[config.mk]
export PLATFORM = ihp-sg13g2
export DESIGN_NAME = netwalk_flow_stats_reader_flat
export DESIGN_NICKNAME = d
export VERILOG_FILES = /design/src/rtl/netwalk_flow_stats_reader_if.sv /design/src/rtl/netwalk_flow_stats_reader.sv /design/src/flat_wrapper.sv
export SDC_FILE = /design/constraint.sdc
export NUM_CORES = 1
export LEC_CHECK = 0
export ABC_AREA = 1
export BUFFER_PORTS_ARGS = -buffer_cell sg13g2_buf_2
export CAP_MARGIN = 40
export CORE_UTILIZATION = 50
export DETAILED_ROUTE_END_ITERATION = 12
export PLACE_DENSITY = 0.82
export SETUP_SLACK_MARGIN = 0.4
export SYNTH_ARGS = -nofsm -noshare
export SYNTH_HDL_FRONTEND = slang
export SYNTH_SLANG_ARGS = --single-unit
[constraint.sdc]
create_clock -name clk -period 2.2 [get_ports clk]
set_clock_uncertainty 0.2 [all_clocks]
set_input_delay 0.44 -clock clk [delete_from_list [all_inputs] [get_ports clk]]
set_output_delay 0.44 -clock clk [all_outputs]
set_load 0.02 [all_outputs]
[src/rtl/netwalk_flow_stats_reader_if.sv]
// Bus bundle for the flow-stats reader: meter read port, export handshake and sweep control/status.
// master = the reader, slave = the meter table plus the export sink.
interface netwalk_flow_stats_reader_if #(
    parameter int TCAM_ADDR_WIDTH    = 6,
    parameter int METER_COUNTER_SIZE = 32
);
    logic                          glbl_program_en;
    logic                          stats_req;
    logic                          meter_read_en;
    logic [TCAM_ADDR_WIDTH-1:0]    meter_read_addr;
    logic [METER_COUNTER_SIZE-1:0] meter_read_data;
    logic                          stats_valid;
    logic                          stats_ready;
    logic [TCAM_ADDR_WIDTH-1:0]    stats_addr;
    logic [METER_COUNTER_SIZE-1:0] stats_count;
    logic                          stats_last;
    logic                          stats_busy;
    logic                          stats_done;
    logic [TCAM_ADDR_WIDTH:0]      stats_entry_count;

    modport master (
        input  glbl_program_en, stats_req, meter_read_data, stats_ready,
        output meter_read_en, meter_read_addr, stats_valid, stats_addr, stats_count,
               stats_last, stats_busy, stats_done, stats_entry_count
    );

    modport slave (
        output glbl_program_en, stats_req, meter_read_data, stats_ready,
        input  meter_read_en, meter_read_addr, stats_valid, stats_addr, stats_count,
               stats_last, stats_busy, stats_done, stats_entry_count
    );
endinterface

[src/rtl/netwalk_flow_stats_reader.sv]
// Sweeps the meter counter table on request and exports each (addr, count) over a valid/ready handshake.
// Optional macro STATS_SKIP_ZERO_EN: zero counters are skipped instead of exported.
//
// state | meaning
// IDLE  | waiting for stats_req
// READ  | strobing the meter read port at addr (holds while glbl_program_en)
// OUT   | presenting the snapshot until the sink accepts it
// DONE  | one-cycle completion pulse
module netwalk_flow_stats_reader #(
    parameter int TCAM_ADDR_WIDTH    = 6,
    parameter int METER_COUNTER_SIZE = 32
) (
    input logic clk,
    input logic reset,
    netwalk_flow_stats_reader_if.master bus
);

    typedef enum logic [1:0] {
        IDLE = 2'd0,
        READ = 2'd1,
        OUT  = 2'd2,
        DONE = 2'd3
    } state_t;

    localparam logic [TCAM_ADDR_WIDTH-1:0] ADDR_MAX = '1;

    state_t                          state, state_nxt;
    logic [TCAM_ADDR_WIDTH-1:0]      addr;
    logic [TCAM_ADDR_WIDTH-1:0]      stats_addr_q;
    logic [METER_COUNTER_SIZE-1:0]   stats_count_q;
    logic [TCAM_ADDR_WIDTH:0]        entry_count;

    logic sweep_start;
    logic read_fire;
    logic addr_adv;
    logic entry_taken;

    always_ff @(posedge clk or posedge reset) begin
        if (reset) begin
            state <= IDLE;
        end else begin
            state <= state_nxt;
        end
    end

    always_comb begin
        state_nxt   = state;
        sweep_start = 1'b0;
        read_fire   = 1'b0;
        addr_adv    = 1'b0;
        entry_taken = 1'b0;
        case (state)
            IDLE: begin
                if (bus.stats_req) begin
                    sweep_start = 1'b1;
                    state_nxt   = READ;
                end
            end
            READ: begin
                if (!bus.glbl_program_en) begin
                    read_fire = 1'b1;
`ifdef STATS_SKIP_ZERO_EN
                    // Empty counters never reach the sink; the sweep just moves on.
                    if (bus.meter_read_data == '0) begin
                        if (addr == ADDR_MAX) begin
                            state_nxt = DONE;
                        end else begin
                            addr_adv = 1'b1;
                        end
                    end else begin
                        state_nxt = OUT;
                    end
`else
                    state_nxt = OUT;
`endif
                end
            end
            OUT: begin
                if (bus.stats_ready) begin
                    entry_taken = 1'b1;
                    if (addr == ADDR_MAX) begin
                        state_nxt = DONE;
                    end else begin
                        addr_adv  = 1'b1;
                        state_nxt = READ;
                    end
                end
            end
            DONE: begin
                state_nxt = IDLE;
            end
            default: begin
                state_nxt = IDLE;
            end
        endcase
    end

    always_ff @(posedge clk or posedge reset) begin
        if (reset) begin
            addr          <= '0;
            stats_addr_q  <= '0;
            stats_count_q <= '0;
            entry_count   <= '0;
        end else begin
            if (sweep_start) begin
                addr        <= '0;
                entry_count <= '0;
            end else if (addr_adv) begin
                addr <= addr + 1'b1;
            end
            // Snapshot at the read edge so later meter updates cannot disturb a presented entry.
            if (read_fire) begin
                stats_addr_q  <= addr;
                stats_count_q <= bus.meter_read_data;
            end
            if (entry_taken) begin
                entry_count <= entry_count + 1'b1;
            end
        end
    end

    assign bus.meter_read_en     = read_fire;
    assign bus.meter_read_addr   = addr;
    assign bus.stats_valid       = (state == OUT);
    assign bus.stats_addr        = stats_addr_q;
    assign bus.stats_count       = stats_count_q;
    assign bus.stats_last        = (state == OUT) && (stats_addr_q == ADDR_MAX);
    assign bus.stats_busy        = (state != IDLE);
    assign bus.stats_done        = (state == DONE);
    assign bus.stats_entry_count = entry_count;

endmodule
[src/flat_wrapper.sv]
// flat-port wrapper written by rule: the top's interface ports become plain ports
module netwalk_flow_stats_reader_flat 
#(
    parameter int TCAM_ADDR_WIDTH    = 6,
    parameter int METER_COUNTER_SIZE = 32
)
  (clk, reset, bus_glbl_program_en, bus_stats_req, bus_meter_read_data, bus_stats_ready, bus_meter_read_en, bus_meter_read_addr, bus_stats_valid, bus_stats_addr, bus_stats_count, bus_stats_last, bus_stats_busy, bus_stats_done, bus_stats_entry_count);
  netwalk_flow_stats_reader_if #(.TCAM_ADDR_WIDTH(TCAM_ADDR_WIDTH), .METER_COUNTER_SIZE(METER_COUNTER_SIZE)) bus_i ();
  input logic clk;
  input logic reset;
  input wire logic [$bits(bus_i.glbl_program_en)-1:0] bus_glbl_program_en;
  input wire logic [$bits(bus_i.stats_req)-1:0] bus_stats_req;
  input wire logic [$bits(bus_i.meter_read_data)-1:0] bus_meter_read_data;
  input wire logic [$bits(bus_i.stats_ready)-1:0] bus_stats_ready;
  output wire logic [$bits(bus_i.meter_read_en)-1:0] bus_meter_read_en;
  output wire logic [$bits(bus_i.meter_read_addr)-1:0] bus_meter_read_addr;
  output wire logic [$bits(bus_i.stats_valid)-1:0] bus_stats_valid;
  output wire logic [$bits(bus_i.stats_addr)-1:0] bus_stats_addr;
  output wire logic [$bits(bus_i.stats_count)-1:0] bus_stats_count;
  output wire logic [$bits(bus_i.stats_last)-1:0] bus_stats_last;
  output wire logic [$bits(bus_i.stats_busy)-1:0] bus_stats_busy;
  output wire logic [$bits(bus_i.stats_done)-1:0] bus_stats_done;
  output wire logic [$bits(bus_i.stats_entry_count)-1:0] bus_stats_entry_count;
  assign bus_i.glbl_program_en = bus_glbl_program_en;
  assign bus_i.stats_req = bus_stats_req;
  assign bus_i.meter_read_data = bus_meter_read_data;
  assign bus_i.stats_ready = bus_stats_ready;
  assign bus_meter_read_en = bus_i.meter_read_en;
  assign bus_meter_read_addr = bus_i.meter_read_addr;
  assign bus_stats_valid = bus_i.stats_valid;
  assign bus_stats_addr = bus_i.stats_addr;
  assign bus_stats_count = bus_i.stats_count;
  assign bus_stats_last = bus_i.stats_last;
  assign bus_stats_busy = bus_i.stats_busy;
  assign bus_stats_done = bus_i.stats_done;
  assign bus_stats_entry_count = bus_i.stats_entry_count;
  netwalk_flow_stats_reader #(.TCAM_ADDR_WIDTH(TCAM_ADDR_WIDTH), .METER_COUNTER_SIZE(METER_COUNTER_SIZE)) u_core (.clk(clk), .reset(reset), .bus(bus_i));
endmodule
---- After elaboration in Yosys (flattened, before gate mapping) ----
Index checks and enable logic that the tools add are counted.
cells by class
  add/sub/neg operators ................... 2
  equality and inequality tests ........... 8
  multiplexer cells ....................... 18
  reduce and logical (&&, ||, !) cells .... 6
operator list
  cell                                            number
  two-way mux 7 bit                               2
  == test 6 bit (second input constant)           2
  two-way mux 6 bit                               2
  two-way mux 1 bit                               9
  two-way mux 2 bit                               4
  one-hot mux 2 bit (4 select lines)              1
  adder 7 x 1 -> 7 bit (second input constant)    1
  adder 6 x 1 -> 6 bit (second input constant)    1
  inequality test 2 bit (second input constant)   3
  nonzero test 2 bit                              3
  == test 2 bit (second input constant)           2
  AND reduction 3 bit                             1
  == test 2 x 1 -> 1 bit (second input constant)  1
  logical NOT 2 bit                               1
  logical AND 1 bit                               1
storage, ports and cells
  register bits ........................... 53
  input port bits ......................... 37
  output and inout bits ................... 56
  logic and storage cells ................. 39

---- Depth between registers and ports, before layout ----
Gate-level depths: netlist of the first run.
  depth in word-level cells ............... 6
  gate-level depth with buffers ........... 7

---- Least setup slack after synthesis of the first run ----
No wires, ideal clock.
  path kind ............................... in2out
  from .................................... input port bus_glbl_program_en
  to ...................................... output port bus_meter_read_en
  arrival time ............................ 0.837 ns
  required time ........................... 1.560 ns
  path slack .............................. 0.723 ns
  stages on the path ...................... 3
  path through ............................ nor3_1 buf_4 buf_2
between the ends
  cells in the longest elaborated chain, start to end .. 2
RTL lines
  what                line                             text
  start: declaration  flat_wrapper.sv:11               input wire logic [$bits(bus_i.glbl_program_en)-1:0] bus_glbl_program_en;
  two-way mux 1 bit   netwalk_flow_stats_reader.sv:60  if (!bus.glbl_program_en) begin
  two-way mux 1 bit   netwalk_flow_stats_reader.sv:52  case (state)
  end: declaration    flat_wrapper.sv:15               output wire logic [$bits(bus_i.meter_read_en)-1:0] bus_meter_read_en;
No other way between the ends.

---- Worst setup path after layout of the first run ----
  from .................................... register u_core.state[0]
  to ...................................... output port bus_meter_read_en
between the ends
  cells in the longest elaborated chain, start to end .. 2
RTL lines
  what                      line                             text
  start: declaration        netwalk_flow_stats_reader.sv:27  state_t state, state_nxt;
  start signal: assignment  netwalk_flow_stats_reader.sv:42  state <= state_nxt;
  == test 2 x 1 -> 1 bit    netwalk_flow_stats_reader.sv:52
  two-way mux 1 bit         netwalk_flow_stats_reader.sv:52
No other way between the ends.

==> results.md, run 1 <==
* WL Metal3 at 3170 microns
* Antenna fix cells at 0
* Layout fillers at 384
* Pins over their fanout limit at 0
* Final wirelength at 8070 microns
* Post-cts sizing count at 0
* Worst-Skew Late Latency at 0.23 ns
* Arrival time worst endpoint at 1.01 ns
* Hold buffers post-CTS at 0
* Vias in the first global route at 1767
* Dominant synthesized flop cell: dfrbpq_1
* Vias/cell at 5.31
* Die Y at 126 microns
* Final setup violation count at 0
* Mapped Avg Cell Area at 21.4 sq um
* Dpl hpwl at 6670 microns
* DR iter-0 viols at 94
* Mapped Area at 4140 sq um
* FF+latch area at 2600 sq um
* Synth warn at 1
* Critical Setup Path Class: reg2out
* Crit path buffers/inverters at 3
* Total Routing Usage GR at 7.12%
* Number of I/O port buffers at 92
* Critical-path cell list: inv_2 -> nor3_1 -> buf_1 -> buf_2
* Largest delay share family, worst path: buffers and inverters
* Worst setup startpoint: u_core.state[0]$_DFFE_PP0P_
* Hold path depth at 2
* Max transition margin at 89.5%
* Core area at 7890 sq um
* Max clock buf depth at 2
* Hold Path Class: reg2reg
* Hold Vio Cnt, Final at 0
* Placed Area at 5000 sq um
* Ranking of synthesized cells by area: dfrbpq_1, mux2_1, nand3_1
* CTS buffer count at 9
* Die width at 126 microns
* Status: finished clean
* Share of the synthesized area in the top cell type at 62.7%
* Reg2reg start: u_core.state[0]$_DFFE_PP0P_
* Required time of the critical path at 1.56 ns
* Post-synthesis cell count at 194
* R2r worst-path depth at 6
* Area delta synth->final at 24.1%
* Routed vias at 1642
* Lkg Pwr at 0.205 uW
* Yosys reg bits at 53
* Placed Instances at 297
* Period utilisation layout at 74.9%
* Setup bufs post-CTS at 0
* First-pass GRT wire length at 12500 microns
* Worst hold margin at 0.112 ns
* Starting Density at 52.5%
* CTS clk-pin slew, worst paths at 0.05 ns
* Largest net degree at the start of global routing at 9
* Metal4 Wirelength at 34 microns
* NumNets Final at 345
* Layout Cells excl Fill at 309
* Crit. End Element: output pin
* Ports at 93
* Sink Count at 53
* Final TNS setup at 0 ns
* Final Critical Period at 1.65 ns
* Count leader, synth: dfrbpq_1
* R2r endpoint: u_core.bus.stats_count[3]$_DFFE_PP0P_
* Post-route antenna net violation count at 0
* Cell variety after synth at 20
* Type of origin of the critical path: flip-flop
* Routed len/inst at 26.1 microns
* TritonCTS clock tree: built
* Area of the multi-input gates at 1320 sq um
* WL Metal2 at 4860 microns
* Critical-path top delay cell: dfrbpq_1
* 1st-pass router iterations at 4
* Tap Cells at 0
* Gr ovfl total at 0
* Hold_sp: u_core.bus.stats_entry_count[5]$_DFFE_PP0P_
* FF-to-FF setup slack at 0.82 ns
* Core Rows at 23
* Worst Tran Pin Value at 0.264 ns
* Sequential fraction of the synthesis area at 62.7%
* Power density over the cells at 673 nW/um^2
* Cell taking the most area after synthesis: dfrbpq_1
* Syn nets at 231
* Drt drc at 0
* Max Freq at 607 MHz
* Max-cap viol count at 0
* Clock root buffer: buf_4
* RSZ-0062 raised after global routing: false
* CTS H-Tree Depth at 3
* RePlAce Congestion at 0.471
* Die area at 15900 sq um
* Ratio of cells with drive above 1 in the final layout at 35.3%
* CP peak stage delay at 0.25 ns
* Max-slew violation count at 0
* Initial antenna violation count at 0
* Worst Hold End: u_core.bus.stats_entry_count[5]$_DFFE_PP0P_
* Synth cell count leaders: dfrbpq_1, mux2_1, nand3_1
* Crit path max fanout at 7
* Worst VDD drop at 3260 uV
* Design Area, Final at 5140 sq um
-- sequential cells by signal, summed over array words and instances (netlist names) --
name,flops
u_core.bus.stats_count,32
u_core.bus.stats_entry_count,7
u_core.bus.meter_read_addr,6
u_core.state,2
u_core.bus.stats_addr,6
-- cell type report --
class / count / area share, %
Inverter: 20 / 2.26
Clock buffer: 9 / 2.54
Sequential cell: 53 / 50.5
Timing Repair Buffer: 110 / 18.8
Multi-Input combinational cell: 114 / 25.6
Clock inverter: 3 / 0.317
-- through the flow --
stage	setup slack [ns]	total power, uW	util [%]
final	0.552	3460	65.2
after detailed placement	0.566	3160	63.4
after global placement	0.586	3120	63.4
after floorplan	0.424	2720	-
after global routing	0.465	3650	65.2
after CTS	0.548	3500	65.2
-- where the power goes --
| part | switching, uW | internal (uW) |
|---|---|---|
| sequential | 165 | 1860 |
| combinational | 580 | 505 |
| clock | 195 | 155 |
| total | 940 | 2520 |
-- logic make-up (layout without fill, tap and decap cells) --
logic type / after synthesis / count (layout) / share of synthesized area (%)
AND/OR/NAND/NOR: 62 / 62 / 13.0
flip-flops: 53 / 53 / 62.7
multiplexers: 33 / 33 / 14.4
buffers and inverters: 27 / 142 / 5.52
AO/OA/AOI/OAI: 18 / 18 / 4.03
XOR/XNOR: 1 / 1 / 0.350
-- worst max-delay path by stage --
stage	cells after the start	slack, ns	to
5_1_grt	5	0.46	bus_stats_last
3_3_place_gp	4	0.59	bus_meter_read_en
4_1_cts	4	0.55	bus_meter_read_en
2_1_floorplan	1	0.42	u_core.bus.meter_read_addr[0]$_DFFE_PP0P_
3_5_place_dp	4	0.57	bus_meter_read_en
6_report	4	0.55	bus_meter_read_en
-- layer usage --
layer   vias to the layer above  global-route usage [%]  share of wire [%]
Metal1                      925                       -                  -
Metal3                       10                    10.2                 39
Metal5                        -                       0                  0
Metal4                        0                       0               0.42
Metal2                      707                    19.5                 60
-- cells in the final DEF, fill, tap and decap left out --
master	instances
buf_1	18
nor2b_1	2
buf_4	9
inv_1	19
xor2_1	1
nand4_1	5
nand2_1	15
nand2_2	2
a21oi_1	11
a21o_1	1
dfrbpq_1	53
o21ai_1	6
nand2b_1	1
inv_2	4
nand3_1	19
nor3_1	3
nor3_2	2
nor2_1	13
buf_2	92
mux2_1	33
-- worst reg2reg max path, stage by stage, from the launching register on --
cell      delay (ns)
dfrbpq_1        0.25
inv_2           0.06
nor3_1          0.11
buf_1           0.18
buf_1           0.17
buf_1           0.14
mux2_1          0.17
No activity file was read; power rests on OpenSTA's default activity.
==> run 2: changes to the inputs <==
- CORE_UTILIZATION: 50 -> 45
- PLACE_DENSITY: 0.82 -> 0.78
- clock period: 2.2 -> 1.43 ns (I/O delays scaled with it)
==> results.md, run 2 (synthesis gave the netlist of run 1 again) <==
* DR iter-0 viols at 153 (+63%)
* Pins over their fanout limit at 0 (unchanged)
* Final setup violation count at 0 (unchanged)
* Initial antenna violation count at 0 (unchanged)
* First-pass GRT wire length at 14400 microns (+16%)
* Starting Density at 45.9% (-6.6 points)
* Tap Cells at 0 (unchanged)
* Final Critical Period at 1.34 ns
* Status: finished clean
* Max-cap viol count at 0 (unchanged)
* Worst Hold End: u_core.bus.stats_count[6]$_DFFE_PP0P_
* Lkg Pwr at 0.222 uW (+8.4%)
* Gr ovfl total at 0 (unchanged)
* Worst VDD drop at 7250 uV (+120%)
* Reg2reg start: u_core.state[0]$_DFFE_PP0P_
* Largest net degree at the start of global routing at 9 (unchanged)
* RePlAce Congestion at 0.525 (+11%)
* Clock root buffer: buf_4
* Core Rows at 25 (+8.7%)
* Drt drc at 0 (unchanged)
* Ports at 93 (unchanged)
* Placed Instances at 301 (+1.3%)
* NumNets Final at 406 (+18%)
* RSZ-0062 raised after global routing: true
* Crit. End Element: output pin
* FF-to-FF setup slack at 0.14 ns (-0.68 ns)
* Commonest non-fill, non-tap cells in the layout: buf_8, buf_2, buf_1, dfrbpq_2, mux2_1
* Hold path depth at 2 (unchanged)
* Number of I/O port buffers at 92 (unchanged)
* CTS H-Tree Depth at 3 (unchanged)
* Routed vias at 2074 (+26%)
* TritonCTS clock tree: built
* Sink Count at 53 (unchanged)
* Worst Tran Pin Value at 0.239 ns (-0.0248 ns)
* Max clock buf depth at 2 (unchanged)
* Antenna fix cells at 0 (unchanged)
* CTS buffer count at 9 (unchanged)
* WL Metal2 at 6550 microns (+35%)
* Die area at 17200 sq um (+8.0%)
* Arrival time worst endpoint at 0.86 ns (-0.15 ns)
* Required time of the critical path at 0.94 ns (-0.62 ns)
* Hold Path Class: in2reg
* Max transition margin at 90.5% (+0.99 points)
* Worst-Skew Late Latency at 0.23 ns (about the same)
* Layout Cells excl Fill at 374 (+21%)
* R2r endpoint: u_core.bus.stats_entry_count[1]$_DFFE_PP0P_
* Vias/cell at 5.55 (+4.4%)
* CTS clk-pin slew, worst paths at 0.06 ns (about the same)
* Hold Vio Cnt, Final at 0 (unchanged)
* Dpl hpwl at 6730 microns (+0.79%)
* Core area at 9030 sq um (+14%)
* Period utilisation layout at 93.8%
* Final TNS setup at 0 ns (unchanged)
* Die Y at 131 microns (+3.9%)
* Hold_sp: bus_meter_read_data[6]
* Total Routing Usage GR at 7.59% (+0.47 points)
* R2r worst-path depth at 8 (+2)
* Die width at 131 microns (+3.9%)
* WL Metal3 at 3800 microns (+20%)
* Vias in the first global route at 2032 (+15%)
* Routed len/inst at 29.2 microns (+12%)
* Critical Setup Path Class: reg2out
* Max Freq at 745 MHz
* Post-route antenna net violation count at 0 (unchanged)
* Worst setup margin at 0.0884 ns (-0.464 ns)
* Max-slew violation count at 0 (unchanged)
* Max reg flops at 32 (unchanged)
* Fin util at 76.6% (+11 points)
* Max layer used: Metal4
* Crit path max fanout at 3 (-4)
* Metal4 Wirelength at 554 microns (+1500%)
* Ratio of cells with drive above 1 in the final layout at 53.2% (+18 points)
* Area delta synth->final at 66.8%
* Final wirelength at 10900 microns (+35%)
* Pre-CTS setup slack at 0.104 ns (-0.462 ns)
* Type of origin of the critical path: flip-flop
* 1st-pass router iterations at 4 (unchanged)
* Power density over the cells at 1030 nW/um^2 (+53%)
* Most common cell after layout, fill and taps aside: buf_8
-- run 2: cell types whose count changed in the layout (fill, tap and decap cells not counted), sizes merged --
cell / delta
buf: +65
-- run 2: area by class of cell --
cell class                 count  area, sq um
inverter                      20          140
clock inverter                 3         16.3
sequential                    53         2680
clock buffer                  13          160
multi-input combinational    114         1360
fill                         316         2110
timing repair buffer         171         2550
-- run 2: worst max-delay path by stage --
stage	start	endpoint	slack [ns]	depth (start not counted)
CTS	u_core.state[1]$_DFFE_PP0P_	bus_stats_last	0.11	5
floorplan	u_core.bus.meter_read_addr[1]$_DFFE_PP0P_	u_core.bus.meter_read_addr[4]$_DFFE_PP0P_	0.36	6
global route	u_core.state[1]$_DFFE_PP0P_	bus_stats_last	0.02	5
detailed placement	bus_glbl_program_en	u_core.bus.stats_count[4]$_DFFE_PP0P_	0.10	5
finish	u_core.state[1]$_DFFE_PP0P_	bus_stats_last	0.09	5
global placement	bus_glbl_program_en	u_core.bus.stats_count[1]$_DFFE_PP0P_	0.13	5
-- run 2: metrics by stage --
| step | cell area (sq um) | power, uW | hold slack (ns) |
|---|---|---|---|
| detailed placement | 5120 | 4950 | 0.103 |
| global placement | 5120 | 4900 | 0.0906 |
| CTS | 6110 | 6160 | 0.0302 |
| floorplan | 4330 | 4310 | 0.112 |
| global route | 6910 | 7420 | 0.0172 |
| finish | 6910 | 7130 | 0.0397 |
-- run 2: worst max-delay path: stages (launching register included) --
cell	delay, ns
dfrbpq_2	0.22
inv_4	0.03
nor2_2	0.08
nand3_1	0.12
nor2_2	0.09
buf_8	0.09
-- run 2: repair_timing --
item | CTS | global route
hold buffers | 0 | 0
setup buffers | 35 | 22
endpoints found under the setup margin | 76 | 108
pin swaps | 17 | 5
resized for setup | 64 | 72
-- run 2: report_power, final --
part | internal [uW] | switching, uW
logic | 2010 | 1170
clock network | 270 | 331
registers | 2980 | 369
total | 5250 | 1880
-- run 2: per-layer routing --
layer / vias up / track usage, %
Metal5: - / 0
Metal3: 63 / 9.95
Metal4: 0 / 0.0827
Metal2: 952 / 22.0
Metal1: 1059 / -
